This design was run with a modified .lib file in place of the original IHP SG13G2 PDK's. Gate delays, capacitances and power were changed (see the excerpt below), so these are not the results of the original IHP SG13G2. The PDK's .lef, .gds and wire RC files are unchanged.

### config.mk
export PLATFORM = ihp-sg13g2
export DESIGN_NAME = fetch
export DESIGN_NICKNAME = d
export VERILOG_FILES = /design/src/rtl/fetch_pkg.sv /design/src/rtl/fetch_gen_fifo.sv /design/src/rtl/fetch.sv
export SDC_FILE = /design/constraint.sdc
export NUM_CORES = 1
export LEC_CHECK = 0
export ABC_AREA = 1
export BUFFER_PORTS_ARGS = -buffer_cell sg13g2_buf_2
export CORE_ASPECT_RATIO = 1.4
export CORE_MARGIN = 25
export CORE_UTILIZATION = 30
export CTS_CLUSTER_DIAMETER = 80
export CTS_CLUSTER_SIZE = 7
export DETAILED_ROUTE_END_ITERATION = 8
export GPL_TIMING_DRIVEN = 0
export HOLD_SLACK_MARGIN = 0.06
export LIB_FILES = /design/modified/sg13g2_stdcell_typ_1p20V_25C.lib
export PLACE_DENSITY = 0.46
export SLEW_MARGIN = 20
export SYNTH_ARGS = -nofsm -noshare
export SYNTH_HDL_FRONTEND = slang
export SYNTH_HIERARCHICAL = 1
export SYNTH_SLANG_ARGS = --single-unit
### constraint.sdc
create_clock -name clk -period 3.3 [get_ports clk]
set_input_delay 0.495 -clock clk [delete_from_list [all_inputs] [get_ports clk]]
set_output_delay 0.495 -clock clk [all_outputs]
set_load 0.05 [all_outputs]
### src/rtl/fetch_pkg.sv
// Shared types for the fetch front end: redirect packet from retire and the
// instruction packet handed to decode.
package fetch_pkg;

  typedef struct packed {
    logic        valid;
    logic [63:0] nuke_pc;
  } t_nuke_pkt;

  typedef struct packed {
    logic [31:0] instr;
    logic [63:0] pc;
`ifdef SIMULATION
    logic [31:0] SIMID;
`endif
  } t_instr_pkt;

  localparam logic [63:0] PC_STEP = 64'd4;

endpackage

### src/rtl/fetch_gen_fifo.sv
// Single-push / single-pop circular FIFO. Push while full is accepted only
// when a pop happens in the same cycle. Storage is not reset.
module fetch_gen_fifo #(
  parameter int WIDTH = 32,
  parameter int DEPTH = 4,
  parameter int NPUSH = 1,
  parameter int NPOP  = 1,
  localparam int AW   = (DEPTH > 1) ? $clog2(DEPTH) : 1,
  localparam int CW   = $clog2(DEPTH + 1)
) (
  input  logic             clk,
  input  logic             reset,
  input  logic             push,
  input  logic [WIDTH-1:0] push_data,
  input  logic             pop,
  output logic [WIDTH-1:0] pop_data,
  output logic [CW-1:0]    count,
  output logic             full,
  output logic             empty
);

  logic [WIDTH-1:0] mem [DEPTH];
  logic [AW-1:0]    wr_ptr;
  logic [AW-1:0]    rd_ptr;
  logic             push_ok;
  logic             pop_ok;

  function automatic logic [AW-1:0] ptr_inc(input logic [AW-1:0] p);
    return (p == AW'(DEPTH - 1)) ? '0 : p + AW'(1);
  endfunction

  assign empty    = (count == '0);
  assign full     = (count == CW'(DEPTH));
  assign pop_ok   = pop && !empty;
  assign push_ok  = push && (!full || pop_ok);
  assign pop_data = mem[rd_ptr];

  always_ff @(posedge clk) begin
    if (reset) begin
      wr_ptr <= '0;
      rd_ptr <= '0;
      count  <= '0;
    end else begin
      if (push_ok) wr_ptr <= ptr_inc(wr_ptr);
      if (pop_ok)  rd_ptr <= ptr_inc(rd_ptr);
      count <= count + CW'(push_ok) - CW'(pop_ok);
    end
  end

  always_ff @(posedge clk) begin
    if (push_ok) mem[wr_ptr] <= push_data;
  end

  // Only the one-in/one-out configuration is implemented.
  always_ff @(posedge clk) begin
    assert (NPUSH == 1 && NPOP == 1);
  end

endmodule

### src/rtl/fetch.sv
// Front-end fetch: sequential PC generation, credit-limited imem requests,
// fetch queue toward decode, and nuke redirect with in-flight response drop.
module fetch
  import fetch_pkg::*;
#(
  parameter logic [63:0] RESET_PC        = 64'h0,
  parameter int          FQ_DEPTH        = 4,
  parameter int          MAX_OUTSTANDING = 4
) (
  input  logic        clk,
  input  logic        reset,
  input  t_nuke_pkt   nuke_rb1,
  output logic        imem_req_valid_fe0,
  input  logic        imem_req_ready_fe0,
  output logic [63:0] imem_req_addr_fe0,
  input  logic        imem_rsp_valid_fe1,
  input  logic [31:0] imem_rsp_data_fe1,
  input  logic        decode_ready_de0,
  output logic        valid_fe1,
  output t_instr_pkt  instr_fe1
);

  localparam int OCW = $clog2(MAX_OUTSTANDING + 1);
  localparam int FCW = $clog2(FQ_DEPTH + 1);
  localparam int IW  = $bits(t_instr_pkt);

  logic [63:0]    pc_fe0;
  logic [OCW-1:0] outstanding;
  logic [OCW-1:0] drop_cnt;
  logic           credit_ok;
  logic           req_fire;
  logic           fq_push;
  logic           fq_reset;
  logic [FCW-1:0] fq_count;
  logic           fq_full;
  logic           fq_empty;
  logic [IW-1:0]  fq_head_bits;
  t_instr_pkt     fq_wr_pkt;
  t_instr_pkt     fq_head;
  logic [63:0]    tag_pc;
  logic [OCW-1:0] tag_count;
  logic           tag_full;
  logic           tag_empty;
`ifdef SIMULATION
  logic [31:0]    simid;
`endif

  // Live responses (not yet marked for drop) plus queued entries may never
  // exceed the FQ, so every response that survives has a slot waiting.
  always_comb begin
    credit_ok = (int'(outstanding) - int'(drop_cnt) + int'(fq_count)) < FQ_DEPTH;
  end

  assign imem_req_valid_fe0 = !reset && !nuke_rb1.valid && credit_ok &&
                              (int'(outstanding) < MAX_OUTSTANDING);
  assign imem_req_addr_fe0  = imem_req_valid_fe0 ? pc_fe0 : '0;
  assign req_fire           = imem_req_valid_fe0 && imem_req_ready_fe0;

  assign fq_push  = imem_rsp_valid_fe1 && (drop_cnt == '0) && !nuke_rb1.valid;
  assign fq_reset = reset || nuke_rb1.valid;

  assign valid_fe1 = !fq_empty && decode_ready_de0 && !nuke_rb1.valid && !reset;
  assign fq_head   = fq_head_bits;
  assign instr_fe1 = valid_fe1 ? fq_head : '0;

  always_comb begin
    fq_wr_pkt       = '0;
    fq_wr_pkt.instr = imem_rsp_data_fe1;
    fq_wr_pkt.pc    = tag_pc;
`ifdef SIMULATION
    fq_wr_pkt.SIMID = simid;
`endif
  end

  always_ff @(posedge clk) begin
    if (reset) begin
      pc_fe0      <= RESET_PC;
      outstanding <= '0;
      drop_cnt    <= '0;
    end else begin
      outstanding <= outstanding + OCW'(req_fire) - OCW'(imem_rsp_valid_fe1);
      if (nuke_rb1.valid) begin
        pc_fe0   <= nuke_rb1.nuke_pc;
        // A response landing in the nuke cycle is already gone, so it is
        // not counted among the responses still to be dropped.
        drop_cnt <= outstanding - OCW'(imem_rsp_valid_fe1);
      end else begin
        if (req_fire) pc_fe0 <= pc_fe0 + PC_STEP;
        if (imem_rsp_valid_fe1 && drop_cnt != '0) drop_cnt <= drop_cnt - OCW'(1);
      end
    end
  end

`ifdef SIMULATION
  always_ff @(posedge clk) begin
    if (reset)        simid <= '0;
    else if (fq_push) simid <= simid + 32'd1;
  end
`endif

  fetch_gen_fifo #(
    .WIDTH (64),
    .DEPTH (MAX_OUTSTANDING),
    .NPUSH (1),
    .NPOP  (1)
  ) u_tag_fifo (
    .clk       (clk),
    .reset     (reset),
    .push      (req_fire),
    .push_data (pc_fe0),
    .pop       (imem_rsp_valid_fe1),
    .pop_data  (tag_pc),
    .count     (tag_count),
    .full      (tag_full),
    .empty     (tag_empty)
  );

  fetch_gen_fifo #(
    .WIDTH (IW),
    .DEPTH (FQ_DEPTH),
    .NPUSH (1),
    .NPOP  (1)
  ) u_fq (
    .clk       (clk),
    .reset     (fq_reset),
    .push      (fq_push),
    .push_data (fq_wr_pkt),
    .pop       (valid_fe1),
    .pop_data  (fq_head_bits),
    .count     (fq_count),
    .full      (fq_full),
    .empty     (fq_empty)
  );

  always_ff @(posedge clk) begin
    if (!reset) begin
      if (nuke_rb1.valid) assert (nuke_rb1.nuke_pc[1:0] == 2'b00);
      if (imem_rsp_valid_fe1) assert (outstanding != '0 && !tag_empty);
      assert (!(fq_push && fq_full));
      assert (!(req_fire && tag_full));
      assert (tag_count == outstanding);
    end
  end

endmodule

### ihp-sg13g2_excerpts/config.mk
# From ihp-sg13g2/config.mk (excerpt)
# The design's config.mk overrides what is set with ?=.
export DONT_USE_CELLS += \
sg13g2_lgcp_1 \
sg13g2_sighold \
sg13g2_slgcp_1 \
sg13g2_dfrbp_2
export IO_PLACER_V ?= Metal2
export IO_PLACER_H ?= Metal3
export CORE_MARGIN ?= 17.5
export PLACE_DENSITY ?= 0.65
export MIN_ROUTING_LAYER    ?= Metal2
export MAX_ROUTING_LAYER    ?= Metal5
### ihp-sg13g2_excerpts/tech.lef
# From ihp-sg13g2/lef/sg13g2_tech.lef (excerpt)
LAYER Metal2
  TYPE ROUTING ;
  DIRECTION VERTICAL ;
  PITCH 0.48 ;
  WIDTH 0.20 ;
END Metal2
LAYER Metal3
  TYPE ROUTING ;
  DIRECTION HORIZONTAL ;
  PITCH 0.42 ;
  WIDTH 0.20 ;
END Metal3
LAYER Metal4
  TYPE ROUTING ;
  DIRECTION VERTICAL ;
  PITCH 0.48 ;
  WIDTH 0.20 ;
END Metal4
LAYER Metal5
  TYPE ROUTING ;
  DIRECTION HORIZONTAL ;
  PITCH 0.42 ;
  WIDTH 0.20 ;
END Metal5
# From ihp-sg13g2/lef/sg13g2_stdcell.lef (excerpt)
SITE CoreSite
  CLASS CORE ;
  SIZE 0.48 BY 3.78 ;
END CoreSite
### ihp-sg13g2_excerpts/setRC.tcl
# From ihp-sg13g2/setRC.tcl (excerpt)
# Resistance in kohm and capacitance in pF, per um of wire. Final timing uses extracted values instead.
set_layer_rc -layer Metal2 -resistance 2.53519E-03 -capacitance 1.69121E-04
set_layer_rc -layer Metal3 -resistance 1.54329E-03 -capacitance 1.82832E-04
set_layer_rc -layer Metal4 -resistance 6.31424E-04 -capacitance 1.66454E-04
set_layer_rc -layer Metal5 -resistance 6.84051E-04 -capacitance 8.57431E-05
set_wire_rc -signal -resistance 2.07259E-03 -capacitance 1.73072E-04
set_wire_rc -clock -resistance 2.48603E-03 -capacitance 1.44812E-04
### ihp-sg13g2_excerpts/modified/cells.lib
/* modified .lib: these are not the original PDK's values */
/* An excerpt, not the whole library; the values are the modified ones that the flow read. It holds,
   for a selection of cell families, the type with the most instances after synthesis of run 1. Some
   cells of the worst setup path after synthesis of run 1 are included. Some of that path's arcs
   have their delay table, with only the index points near the path's slews and loads. Of an arc's
   conditions, only those that set its delay on the path are kept. Further tables are examples, with
   their first few index points only. Other cells, attributes and tables are omitted. */
/* /design/modified/sg13g2_stdcell_typ_1p20V_25C.lib (modified) */
library (sg13g2_stdcell_typ_1p20V_25C) {
  delay_model : table_lookup;
  capacitive_load_unit (1,pf);
  leakage_power_unit : "1pW";
  time_unit : "1ns";
  voltage_unit : "1V";
  nom_voltage : 1.2;
  power_lut_template (POWER_7x7ds1) {
    variable_1 : input_transition_time;
    variable_2 : total_output_net_capacitance;
  }
  lu_table_template (TIMING_DELAY_7x7ds1) {
    variable_1 : input_net_transition;
    variable_2 : total_output_net_capacitance;
  }
  power_lut_template (passive_POWER_7x1ds1) {
    variable_1 : input_transition_time;
  }
  cell (sg13g2_a21oi_1) {
    area : 9.072;
    cell_leakage_power : 277.034;
    pin (Y) {
      direction : "output";
      function : "!((A1*A2)+B1)";
      max_capacitance : 0.3;
      timing () {
        related_pin : "A2";
        timing_sense : negative_unate;
        timing_type : combinational;
        cell_rise (TIMING_DELAY_7x7ds1) {
          index_1 ("0.0186, 0.0966");
          index_2 ("0.001, 0.0234");
          values ( \
            "0.0961546, 0.326289", \
            "0.145468, 0.384365" \
          );
        }
      }
      internal_power () {
        related_pin : "B1";
        rise_power (POWER_7x7ds1) {
          index_1 ("0.0186, 0.0966");
          index_2 ("0.001, 0.0234");
          values ( \
            "0.00335127, 0.00401991", \
            "0.00326244, 0.00364802" \
          );
        }
      }
    }
    pin (A1) {
      direction : "input";
      capacitance : 0.00262211;
    }
    pin (A2) {
      direction : "input";
      capacitance : 0.00265306;
    }
    pin (B1) {
      direction : "input";
      capacitance : 0.00250411;
    }
  }
  cell (sg13g2_and2_1) {
    area : 9.072;
    cell_leakage_power : 213.296;
    pin (X) {
      direction : "output";
      function : "(A*B)";
      max_capacitance : 0.3;
      timing () {
        related_pin : "A";
        timing_sense : positive_unate;
        timing_type : combinational;
        cell_rise (TIMING_DELAY_7x7ds1) {
          index_1 ("0.0186, 0.0966");
          index_2 ("0.001, 0.0234");
          values ( \
            "0.0994462, 0.202623", \
            "0.147731, 0.252368" \
          );
        }
      }
    }
    pin (A) {
      direction : "input";
      capacitance : 0.00233916;
    }
    pin (B) {
      direction : "input";
      capacitance : 0.00233323;
    }
  }
  cell (sg13g2_buf_1) {
    area : 7.2576;
    cell_leakage_power : 177.61;
    pin (X) {
      direction : "output";
      function : "A";
      max_capacitance : 0.3;
    }
    pin (A) {
      direction : "input";
      capacitance : 0.00181071;
    }
  }
  cell (sg13g2_buf_4) {
    area : 14.5152;
    pin (X) {
      direction : "output";
      function : "A";
      max_capacitance : 1.2;
      timing () {
        related_pin : "A";
        timing_sense : positive_unate;
        timing_type : combinational;
        cell_rise (TIMING_DELAY_7x7ds1) {
          index_1 ("0.0966, 0.174");
          index_2 ("0.001, 0.0936, 0.156");
          values ( \
            "0.165466, 0.27835, 0.342726", \
            "0.208841, 0.325361, 0.389488" \
          );
        }
      }
    }
    pin (A) {
      direction : "input";
      capacitance : 0.00296172;
    }
  }
  cell (sg13g2_dfrbpq_1) {
    area : 48.9888;
    cell_leakage_power : 1041.45;
    pin (Q) {
      direction : "output";
      function : "IQ";
      max_capacitance : 0.3;
      timing () {
        related_pin : "CLK";
        timing_sense : non_unate;
        timing_type : rising_edge;
        cell_fall (TIMING_DELAY_7x7ds1) {
          index_1 ("0.0186, 0.0966, 0.174");
          index_2 ("0.001, 0.0234, 0.039");
          values ( \
            "0.283884, 0.384777, 0.448465", \
            "0.353085, 0.45421, 0.51815", \
            "0.399606, 0.500677, 0.564547" \
          );
        }
      }
    }
    pin (CLK) {
      direction : "input";
      capacitance : 0.00254811;
      internal_power () {
        rise_power (passive_POWER_7x1ds1) {
          index_1 ("0.0186, 0.0966");
          values ( \
            "0.0180063, 0.0173766" \
          );
        }
      }
    }
    pin (D) {
      direction : "input";
      capacitance : 0.00130605;
    }
    pin (RESET_B) {
      direction : "input";
      capacitance : 0.00467973;
    }
    ff (IQ,IQN) {
      clear : "RESET_B'";
      clocked_on : "CLK";
      next_state : "D";
    }
  }
  cell (sg13g2_inv_1) {
    area : 5.4432;
    cell_leakage_power : 130.417;
    pin (Y) {
      direction : "output";
      function : "!(A)";
      max_capacitance : 0.3;
      timing () {
        related_pin : "A";
        timing_sense : negative_unate;
        timing_type : combinational;
        cell_fall (TIMING_DELAY_7x7ds1) {
          index_1 ("0.174, 0.3294, 0.6408");
          index_2 ("0.001, 0.0234");
          values ( \
            "0.0715777, 0.215691", \
            "0.0908347, 0.288033", \
            "0.117244, 0.394891" \
          );
        }
      }
    }
    pin (A) {
      direction : "input";
      capacitance : 0.00243733;
    }
  }
  cell (sg13g2_nand2_1) {
    area : 7.2576;
    cell_leakage_power : 201.489;
    pin (Y) {
      direction : "output";
      function : "!(A*B)";
      max_capacitance : 0.3;
    }
    pin (A) {
      direction : "input";
      capacitance : 0.00245304;
    }
    pin (B) {
      direction : "input";
      capacitance : 0.0025314;
    }
  }
  cell (sg13g2_nand2b_2) {
    area : 14.5152;
    pin (Y) {
      direction : "output";
      function : "!(!A_N*B)";
      max_capacitance : 0.6;
      timing () {
        related_pin : "B";
        timing_sense : negative_unate;
        timing_type : combinational;
        cell_fall (TIMING_DELAY_7x7ds1) {
          index_1 ("0.0186, 0.0966, 0.174");
          index_2 ("0.001, 0.0468");
          values ( \
            "0.0461941, 0.216881", \
            "0.0815613, 0.286232", \
            "0.101209, 0.346508" \
          );
        }
      }
    }
    pin (A_N) {
      direction : "input";
      capacitance : 0.00186973;
    }
    pin (B) {
      direction : "input";
      capacitance : 0.00477331;
    }
  }
  cell (sg13g2_nor2_1) {
    area : 7.2576;
    cell_leakage_power : 126.044;
    pin (Y) {
      direction : "output";
      function : "!(A+B)";
      max_capacitance : 0.3;
      timing () {
        related_pin : "B";
        timing_sense : negative_unate;
        timing_type : combinational;
        cell_rise (TIMING_DELAY_7x7ds1) {
          index_1 ("0.0966, 0.174, 0.3294");
          index_2 ("0.001, 0.0234");
          values ( \
            "0.0676492, 0.235698", \
            "0.0819821, 0.274281", \
            "0.101542, 0.342045" \
          );
        }
      }
      internal_power () {
        related_pin : "B";
        rise_power (POWER_7x7ds1) {
          index_1 ("0.0186, 0.0966");
          index_2 ("0.001, 0.0234");
          values ( \
            "0.0041223, 0.00489333", \
            "0.00396835, 0.00442589" \
          );
        }
      }
    }
    pin (A) {
      direction : "input";
      capacitance : 0.00270621;
    }
    pin (B) {
      direction : "input";
      capacitance : 0.00259796;
    }
  }
  cell (sg13g2_o21ai_1) {
    area : 9.072;
    cell_leakage_power : 317.866;
    pin (Y) {
      direction : "output";
      function : "!((A1+A2)*B1)";
      max_capacitance : 0.3;
      timing () {
        related_pin : "A1";
        timing_sense : negative_unate;
        timing_type : combinational;
        cell_rise (TIMING_DELAY_7x7ds1) {
          index_1 ("0.0186, 0.0966");
          index_2 ("0.001, 0.0234, 0.039");
          values ( \
            "0.113631, 0.380166, 0.562673", \
            "0.162092, 0.435254, 0.618242" \
          );
        }
      }
    }
    pin (A1) {
      direction : "input";
      capacitance : 0.00384357;
    }
    pin (A2) {
      direction : "input";
      capacitance : 0.00380828;
    }
    pin (B1) {
      direction : "input";
      capacitance : 0.00365898;
    }
  }
  cell (sg13g2_tiehi) {
    area : 7.2576;
    cell_leakage_power : 142.262;
    pin (L_HI) {
      direction : "output";
      function : "1";
    }
  }
  cell (sg13g2_xnor2_1) {
    area : 14.5152;
    cell_leakage_power : 410.958;
    pin (Y) {
      direction : "output";
      function : "!(A^B)";
      max_capacitance : 0.3;
      timing () {
        related_pin : "B";
        timing_sense : positive_unate;
        timing_type : combinational;
        when : "A";
        cell_fall (TIMING_DELAY_7x7ds1) {
          index_1 ("0.0186, 0.0966, 0.174");
          index_2 ("0.001, 0.0234");
          values ( \
            "0.0784145, 0.177877", \
            "0.113314, 0.215407", \
            "0.135975, 0.239329" \
          );
        }
      }
    }
    pin (A) {
      direction : "input";
      capacitance : 0.00455365;
    }
    pin (B) {
      direction : "input";
      capacitance : 0.00412153;
    }
  }
}
The following results are with the modified .lib, not the original.
# Cells and area after synthesis of run 1, for the excerpt's cell types
# cell_type count area_um2
set synth_cells_by_type {}
lappend synth_cells_by_type {nor2_1 878 6372.2}
lappend synth_cells_by_type {a21oi_1 853 7738.4}
lappend synth_cells_by_type {dfrbpq_1 728 35663.8}
lappend synth_cells_by_type {nand2_1 347 2518.4}
lappend synth_cells_by_type {inv_1 289 1573.1}
lappend synth_cells_by_type {buf_1 154 1117.7}
lappend synth_cells_by_type {xnor2_1 30 435.5}
lappend synth_cells_by_type {and2_1 6 54.4}
lappend synth_cells_by_type {buf_4 4 58.1}
lappend synth_cells_by_type {o21ai_1 3 27.2}
lappend synth_cells_by_type {tiehi 3 21.8}
lappend synth_cells_by_type {nand2b_2 2 29.0}
lappend synth_cells_by_type {{other types (22)} 816 10995.7}
lappend synth_cells_by_type {total 4113 66605.3}

# Worst setup path after synthesis of run 1, arc by arc
# No wires, ideal clock.
dict set report synth_launch {
  kind {register to register}
  launch_clk_at_ns 0.0000
}
# cell_type pins edge_in_out in_slew_ns output_load_pF arc_delay_ns out_arrival_ns
set synth_arcs {}
lappend synth_arcs {dfrbpq_1 CLK->Q rise->fall 0.0000 0.0018 0.2709 0.2709}
lappend synth_arcs {buf_1 A->X fall->fall 0.0308 0.0164 0.1411 0.4120}
lappend synth_arcs {xnor2_1 B->Y fall->fall 0.0876 0.0061 0.1324 0.5445}
lappend synth_arcs {nor2b_1 B_N->Y fall->fall 0.0669 0.0024 0.0964 0.6410}
lappend synth_arcs {a21oi_1 B1->Y fall->rise 0.0368 0.0082 0.1653 0.8062}
lappend synth_arcs {xor2_1 B->X rise->rise 0.1732 0.0052 0.1651 0.9714}
lappend synth_arcs {nand2b_1 B->Y rise->fall 0.0833 0.0026 0.1088 1.0801}
lappend synth_arcs {a21oi_1 A2->Y fall->rise 0.0621 0.0020 0.1346 1.2147}
lappend synth_arcs {nor2b_1 B_N->Y rise->rise 0.0932 0.0525 0.4677 1.6824}
lappend synth_arcs {inv_1 A->Y rise->fall 0.5121 0.0070 0.1718 1.8542}
lappend synth_arcs {nor2_1 B->Y fall->rise 0.1410 0.0138 0.1797 2.0339}
lappend synth_arcs {buf_1 A->X rise->rise 0.1685 0.0267 0.2624 2.2963}
lappend synth_arcs {buf_4 A->X rise->rise 0.1733 0.0333 0.2490 2.5453}
lappend synth_arcs {nand2b_2 B->Y rise->fall 0.0819 0.0094 0.1112 2.6565}
lappend synth_arcs {nor2_2 B->Y fall->rise 0.0862 0.0102 0.0950 2.7514}
lappend synth_arcs {inv_2 A->Y rise->fall 0.0818 0.0097 0.0650 2.8164}
lappend synth_arcs {nor2_2 B->Y fall->rise 0.0451 0.0239 0.1304 2.9468}
lappend synth_arcs {buf_16 A->X rise->rise 0.1369 0.0697 0.1769 3.1237}
lappend synth_arcs {buf_8 A->X rise->rise 0.0533 0.0266 0.1217 3.2454}
lappend synth_arcs {nor2_1 B->Y rise->fall 0.0416 0.0048 0.0443 3.2897}
lappend synth_arcs {a21oi_2 B1->Y fall->rise 0.0396 0.0013 0.0841 3.3738}
dict set report synth_path_end {
  t_arrival_ns 3.3738
  required_ns 3.0621
  path_slack_ns -0.3116
}

The following results are with the modified .lib, not the original.
==> impl_metrics.ini, run 1 <==
[status]
status = finished, violations left
violations = fanout limit, setup timing

[die]
io_pins = 264
row_count = 147
initial_utilization = 0.3016
die-height_um = 607.5
die_area_sq_um = 272300
nWellTaps = 0
dieWidth_um = 448.2
core-area_sq_um = 220800

[place]
gp_congestion = 0.5184
place_hpwl_um = 150700
numPortBuffers = 261
placedInstanceArea_sq_um = 76330
place_ws_ns = -3.438

[setup_path]
worst-setup-path-type = flop to flop
cp.required_ns = 3.55
crit_arrival_ns = 4.22
cp-start-kind = flop
cp-end-kind = flop
r2r_slack_ns = -0.67
crit_fanout = 3

[sta]
worstMarginPinSlew_ns = 0.5817
max-slew-margin-rel = 0.7680
drv_fanout = 1
rsz0062_at_grt = true
fin_skew_ns = 0.02488
finalSetupViolations = 792
fin_crit_sh = 1.204
fmax_mhz = 251.7
period_needed_ns = 3.973
tns_ns = -148.63
slew_viol_final = 0
setup_slack_ns = -0.6727
hold_viol_final = 0

[route]
wl_metal4_um = 8362
antenna_left = 0
routed_wl_um = 200400
wl_metal2_um = 107500
vias = 33355
dr.pass1.iters = 5
routedWlPerCell_um = 34.37
drt-initial-drc-count = 1931
metal3WireLength_um = 84410
viasPerCell = 5.722
drc_errors = 0

[layout]
antennaDiodeCount = 0
drive_above_1_share = 0.3877
nNetsFinal = 5921
syn_to_final_growth_pct = 55.66
fin_area_sq_um = 103700

[hold_path]
hold_class = input pin to flop

[global_route]
grt_usage = 0.09165
grt_pass1_vias = 33840
grt_pass1_wl_um = 277700
antenna_found_initial = 1
metal3_usage = 0.1423
grt_remaining_overflow = 0
use_metal2 = 0.2280
grt_start_max_net_pins = 17
grt.busiest_layer = Metal2
metal4_usage = 0.004840

[yosys]
synth.avg_cell_area_sq_um = 16.20
yosys_warnings = 5
synth_area_sq_um = 66600
syn_inst = 4111

[clock_network]
cts_tree = built
path_clk_slew_ns = 0.04
cts.path.max_buffers = 3
cts_root_buf = buf_16
cts_max_level = 4
numCtsBuffers = 123
clock_latency_ns = 0.55
numClockSinks = 728

[power]
vdd_drop_max_v = 0.01614
p_leak_uw = 19.43
powerDensity_nw_per_um2 = 439.4

[job]
cap_violations = 0
==> area by class of cell <==
type                       count  area [sq um]
inverter                     294          1695
tie                          728          5284
fill                       12767        117200
clock buffer                 129          5851
sequential                   728         35690
timing repair buffer         892         18830
clock inverter                 6         47.17
multi-input combinational   2777         29630
buffer                       275          6644
==> state kept, by name, indices dropped and copies added, names as in the netlist, named ones only <==
| name | flops |
|---|---|
| drop_cnt | 3 |
| outstanding | 3 |
| pc_fe0 | 64 |
| u_fq/count | 3 |
| u_fq/mem | 384 |
| u_fq/rd_ptr | 2 |
| u_fq/wr_ptr | 2 |
| u_tag_fifo/count | 3 |
| u_tag_fifo/mem | 256 |
| u_tag_fifo/rd_ptr | 2 |
| u_tag_fifo/wr_ptr | 2 |
==> layout by cell type, fill, tap and decap left out, drive strengths merged, types with 4 or more instances in the layout <==
| cell type | n |
|---|---|
| buf | 1295 |
| a21oi | 1004 |
| nor2 | 890 |
| tiehi | 728 |
| dfrbpq | 728 |
| nand2 | 360 |
| inv | 300 |
| a22oi | 180 |
| nor2b | 140 |
| nor3 | 96 |
| xnor2 | 30 |
| a221oi | 27 |
| nor4 | 14 |
| nand3 | 13 |
| and2 | 6 |
| xor2 | 4 |
| nand4 | 4 |
==> through the flow <==
stage	instances	hold WS, ns	power, uW	util
6_report	5829	0.2088	45550	0.4694
3_5_place_dp	5386	0.4984	29530	0.3456
4_1_cts	5687	0.09394	44210	0.4185
5_1_grt	5829	0.06773	46730	0.4694
2_1_floorplan	4836	0.4767	27700	-
3_3_place_gp	5097	0.4925	29250	0.3362
==> worst paths after layout <==
kind                        startpoint         end  cells past startpoint
hold / removal             nuke_rb1[0]   pc_fe0[0]                      3
setup / recovery             pc_fe0[3]  pc_fe0[59]                     18
setup reg to reg             pc_fe0[3]  pc_fe0[59]                     18
hold reg to reg   u_tag_fifo/rd_ptr[1]        flop                      2
==> power breakdown <==
group	internal [uW]	switching (uW)
Sequential	23300	651
Clock	11100	2680
Combinational	4740	3050
==> worst max-delay path: stages (launching register included) <==
cell,delay [ns]
dfrbpq_2,0.36
nand2_2,0.13
nor4_2,0.18
buf_1,0.18
nand2_2,0.10
nor4_2,0.20
nand2_2,0.14
nor4_2,0.27
nand2_2,0.27
nor4_2,0.28
nand2_2,0.24
buf_1,0.18
nor4_2,0.21
buf_2,0.21
nand4_1,0.14
buf_2,0.20
xnor2_1,0.10
nand2_2,0.11
a21oi_2,0.15
==> per-layer routing <==
layer	vias to the layer above	part of all wire
Metal1	17027	-
Metal2	15537	0.54
Metal3	779	0.42
Metal4	12	0.042
Metal5	-	0.00040
==> what timing repair did <==
action / CTS / global route
gates resized for setup: 1233 / 1414
pin swaps: 28 / 57
setup buffers: 181 / 209
endpoints found under the hold margin: 0 / 1
hold buffers: 0 / 1
gates cloned: 0 / 0
setup endpoints to repair: 874 / 868
No activity file was read; power rests on OpenSTA's default activity.
==> inputs of run 2 (changes only) <==
--- a/config.mk
+++ b/config.mk
@@ -5,7 +5,6 @@
 export SDC_FILE = /design/constraint.sdc
 export NUM_CORES = 1
 export LEC_CHECK = 0
-export ABC_AREA = 1
 export BUFFER_PORTS_ARGS = -buffer_cell sg13g2_buf_2
 export CORE_ASPECT_RATIO = 1.4
 export CORE_MARGIN = 25
The following results are with the modified .lib, not the original.
==> run 2 against run 1 <==
Effect of this change:
- combinational power fell by 65%
- via count fell by 29%
- sequential power fell by 10%
- the flow still finishes with violations (fanout limit, setup timing)
- critical endpoint is now u_tag_fifo/mem[3][1]
- clock power barely moved
- largest cell class unchanged
- routed wire length fell by 19%
- synthesized cell count fell by 39%
- sequential share of layout area rose by 6.7 points
- power fell by 16%
- fmax rose by 4.0%
==> impl_metrics.ini, run 2 <==
[sta]
fin_crit_sh = 1.157
hold_viol_final = 0
finalSetupViolations = 696
fmax_mhz = 261.8
worstMarginPinSlew_ns = 0.7453
slew_viol_final = 0
setup_slack_ns = -0.5197
rsz0062_at_grt = true
drv_fanout = 1
period_needed_ns = 3.820
max-slew-margin-rel = 0.7027
fin_skew_ns = 0.01334

[setup_path]
r2r_cells = 19
cp-end-kind = flop
worst-setup-path-type = flop to flop
r2r_slack_ns = -0.52
cp.required_ns = 3.60
crit_arrival_ns = 4.12
startpoint = outstanding[0]
r2r_start = outstanding[0]
crit_fanout = 8
r2r_end = u_tag_fifo/mem[3][1]
endpoint = u_tag_fifo/mem[3][1]
cp-start-kind = flop

[die]
core-area_sq_um = 215200
die-height_um = 600.8
nWellTaps = 0
initial_utilization = 0.3020
die_area_sq_um = 266400
dieWidth_um = 443.4
io_pins = 264
row_count = 145

[yosys]
synth_area_sq_um = 65000
synth.avg_cell_area_sq_um = 25.78
syn_inst = 2521
yosys_warnings = 5

[place]
place_hpwl_um = 122800
numPortBuffers = 261
gp_congestion = 0.5336

[clock_network]
cts_root_buf = buf_16
cts_tree = built
cts_hold_buffers = 0
cts_max_level = 4
path_clk_slew_ns = 0.04
cts.path.max_buffers = 3
numCtsBuffers = 123
numClockSinks = 728
clock_latency_ns = 0.54

[route]
drt-initial-drc-count = 1015
viasPerCell = 5.906
routed_wl_um = 161300
vias = 23584
routedWlPerCell_um = 40.40
drc_errors = 0
dr.pass1.iters = 5
antenna_left = 0

[job]
cap_violations = 0

[layout]
nNetsFinal = 4083
layout_commonest_cell = tiehi
fin_util = 0.4034
top_regs = u_fq/mem x384, u_tag_fifo/mem x256, pc_fe0 x64
drive_above_1_share = 0.2136
largest_reg_flops = 384
largest_register = u_fq/mem
final_cell_mix = tiehi (728), dfrbpq_1 (696), mux2_1 (651)
syn_to_final_growth_pct = 33.57
antennaDiodeCount = 0

[global_route]
antenna_found_initial = 0
metal4_usage = 0.003038
grt_pass1_wl_um = 222300
grt_start_max_net_pins = 17
grt.busiest_layer = Metal2
grt_pass1_vias = 25136
grt_remaining_overflow = 0
metal3_usage = 0.1276
use_metal2 = 0.1817
grt_usage = 0.07683

[power]
finalPower_uw = 38120
p_leak_uw = 20.54
powerDensity_nw_per_um2 = 439.1
vdd_drop_max_v = 0.007953

[status]
violations = fanout limit, setup timing
status = finished, violations left

[hold_path]
hold_class = input pin to flop
[run 2: cell count changes in the layout (fill, tap and decap cells not counted), sizes merged, moves of 160 or more]
cell and change:
a21oi -929, buf -334, inv -249, mux2 +659
mux4 +160, nand2 -301, nor2 -821
[run 2: per-layer routing]
layer	wire, um	vias up
Metal1	-	12199
Metal2	82880	10936
Metal3	73390	435
Metal5	144	-
Metal4	4912	14
[run 2: how the worst min path moves through the flow]
stage / start / end / slack [ns] / cells after the start
finish: nuke_rb1[23] / pc_fe0[23] / 0.26 / 3
detailed placement: u_fq/rd_ptr[1] / u_fq/rd_ptr[1] / 0.49 / 2
global placement: u_fq/rd_ptr[1] / u_fq/rd_ptr[1] / 0.49 / 2
CTS: nuke_rb1[23] / pc_fe0[23] / 0.13 / 3
floorplan: u_fq/rd_ptr[1] / flop / 0.47 / 2
global route: nuke_rb1[0] / pc_fe0[0] / 0.15 / 3
[run 2: critical path, cell delays in order (launching register included)]
cell and delay [ns]:
dfrbpq_1 0.33, buf_8 0.13, o21ai_1 0.16, o21ai_1 0.20, a221oi_1 0.34, buf_4 0.25, o21ai_1 0.18, nand2b_1 0.24
buf_8 0.18, inv_16 0.04, buf_16 0.10, buf_16 0.09, and2_1 0.13, o21ai_1 0.20, nor2_2 0.18, buf_16 0.16
buf_16 0.14, buf_1 0.14, buf_8 0.12, mux2_2 0.26
[run 2: timing repair]
item | CTS | global route
pin swaps | 12 | 92
setup buffers | 50 | 127
resized for setup | 299 | 477
cloned | 0 | 0
setup endpoints to repair | 875 | 853
[run 2: cell type report]
type	instances	area [sq um]
multi-input combinational	1525	25450
tie	728	5284
inverter	44	268.5
clock inverter	7	45.36
clock buffer	130	5875
sequential	728	35720
fill	12647	128400
buffer	217	4810
timing repair buffer	614	9360
[run 2: through the flow]
| step | setup WS (ns) | cells | hold slack, ns | instance area (sq um) | TNS [ns] |
|---|---|---|---|---|---|
| after detailed placement | -3.765 | 3682 | 0.4947 | 73950 | -2107.80 |
| after floorplan | -0.05776 | 3246 | 0.4692 | 70310 | -6.803 |
| after CTS | -0.7194 | 3868 | 0.1253 | 82160 | -357.18 |
| after global placement | -1.809 | 3507 | 0.4884 | 72680 | -979.23 |
| after global routing | -0.7822 | 3993 | 0.1503 | 86820 | -380.53 |
| final | -0.5197 | 3993 | 0.2550 | 86820 | -197.97 |
[run 2: power by group]
group / internal (uW) / switching (uW)
Combinational: 1920 / 829
Sequential: 21300 / 331
Clock: 11100 / 2630
Total: 34300 / 3790
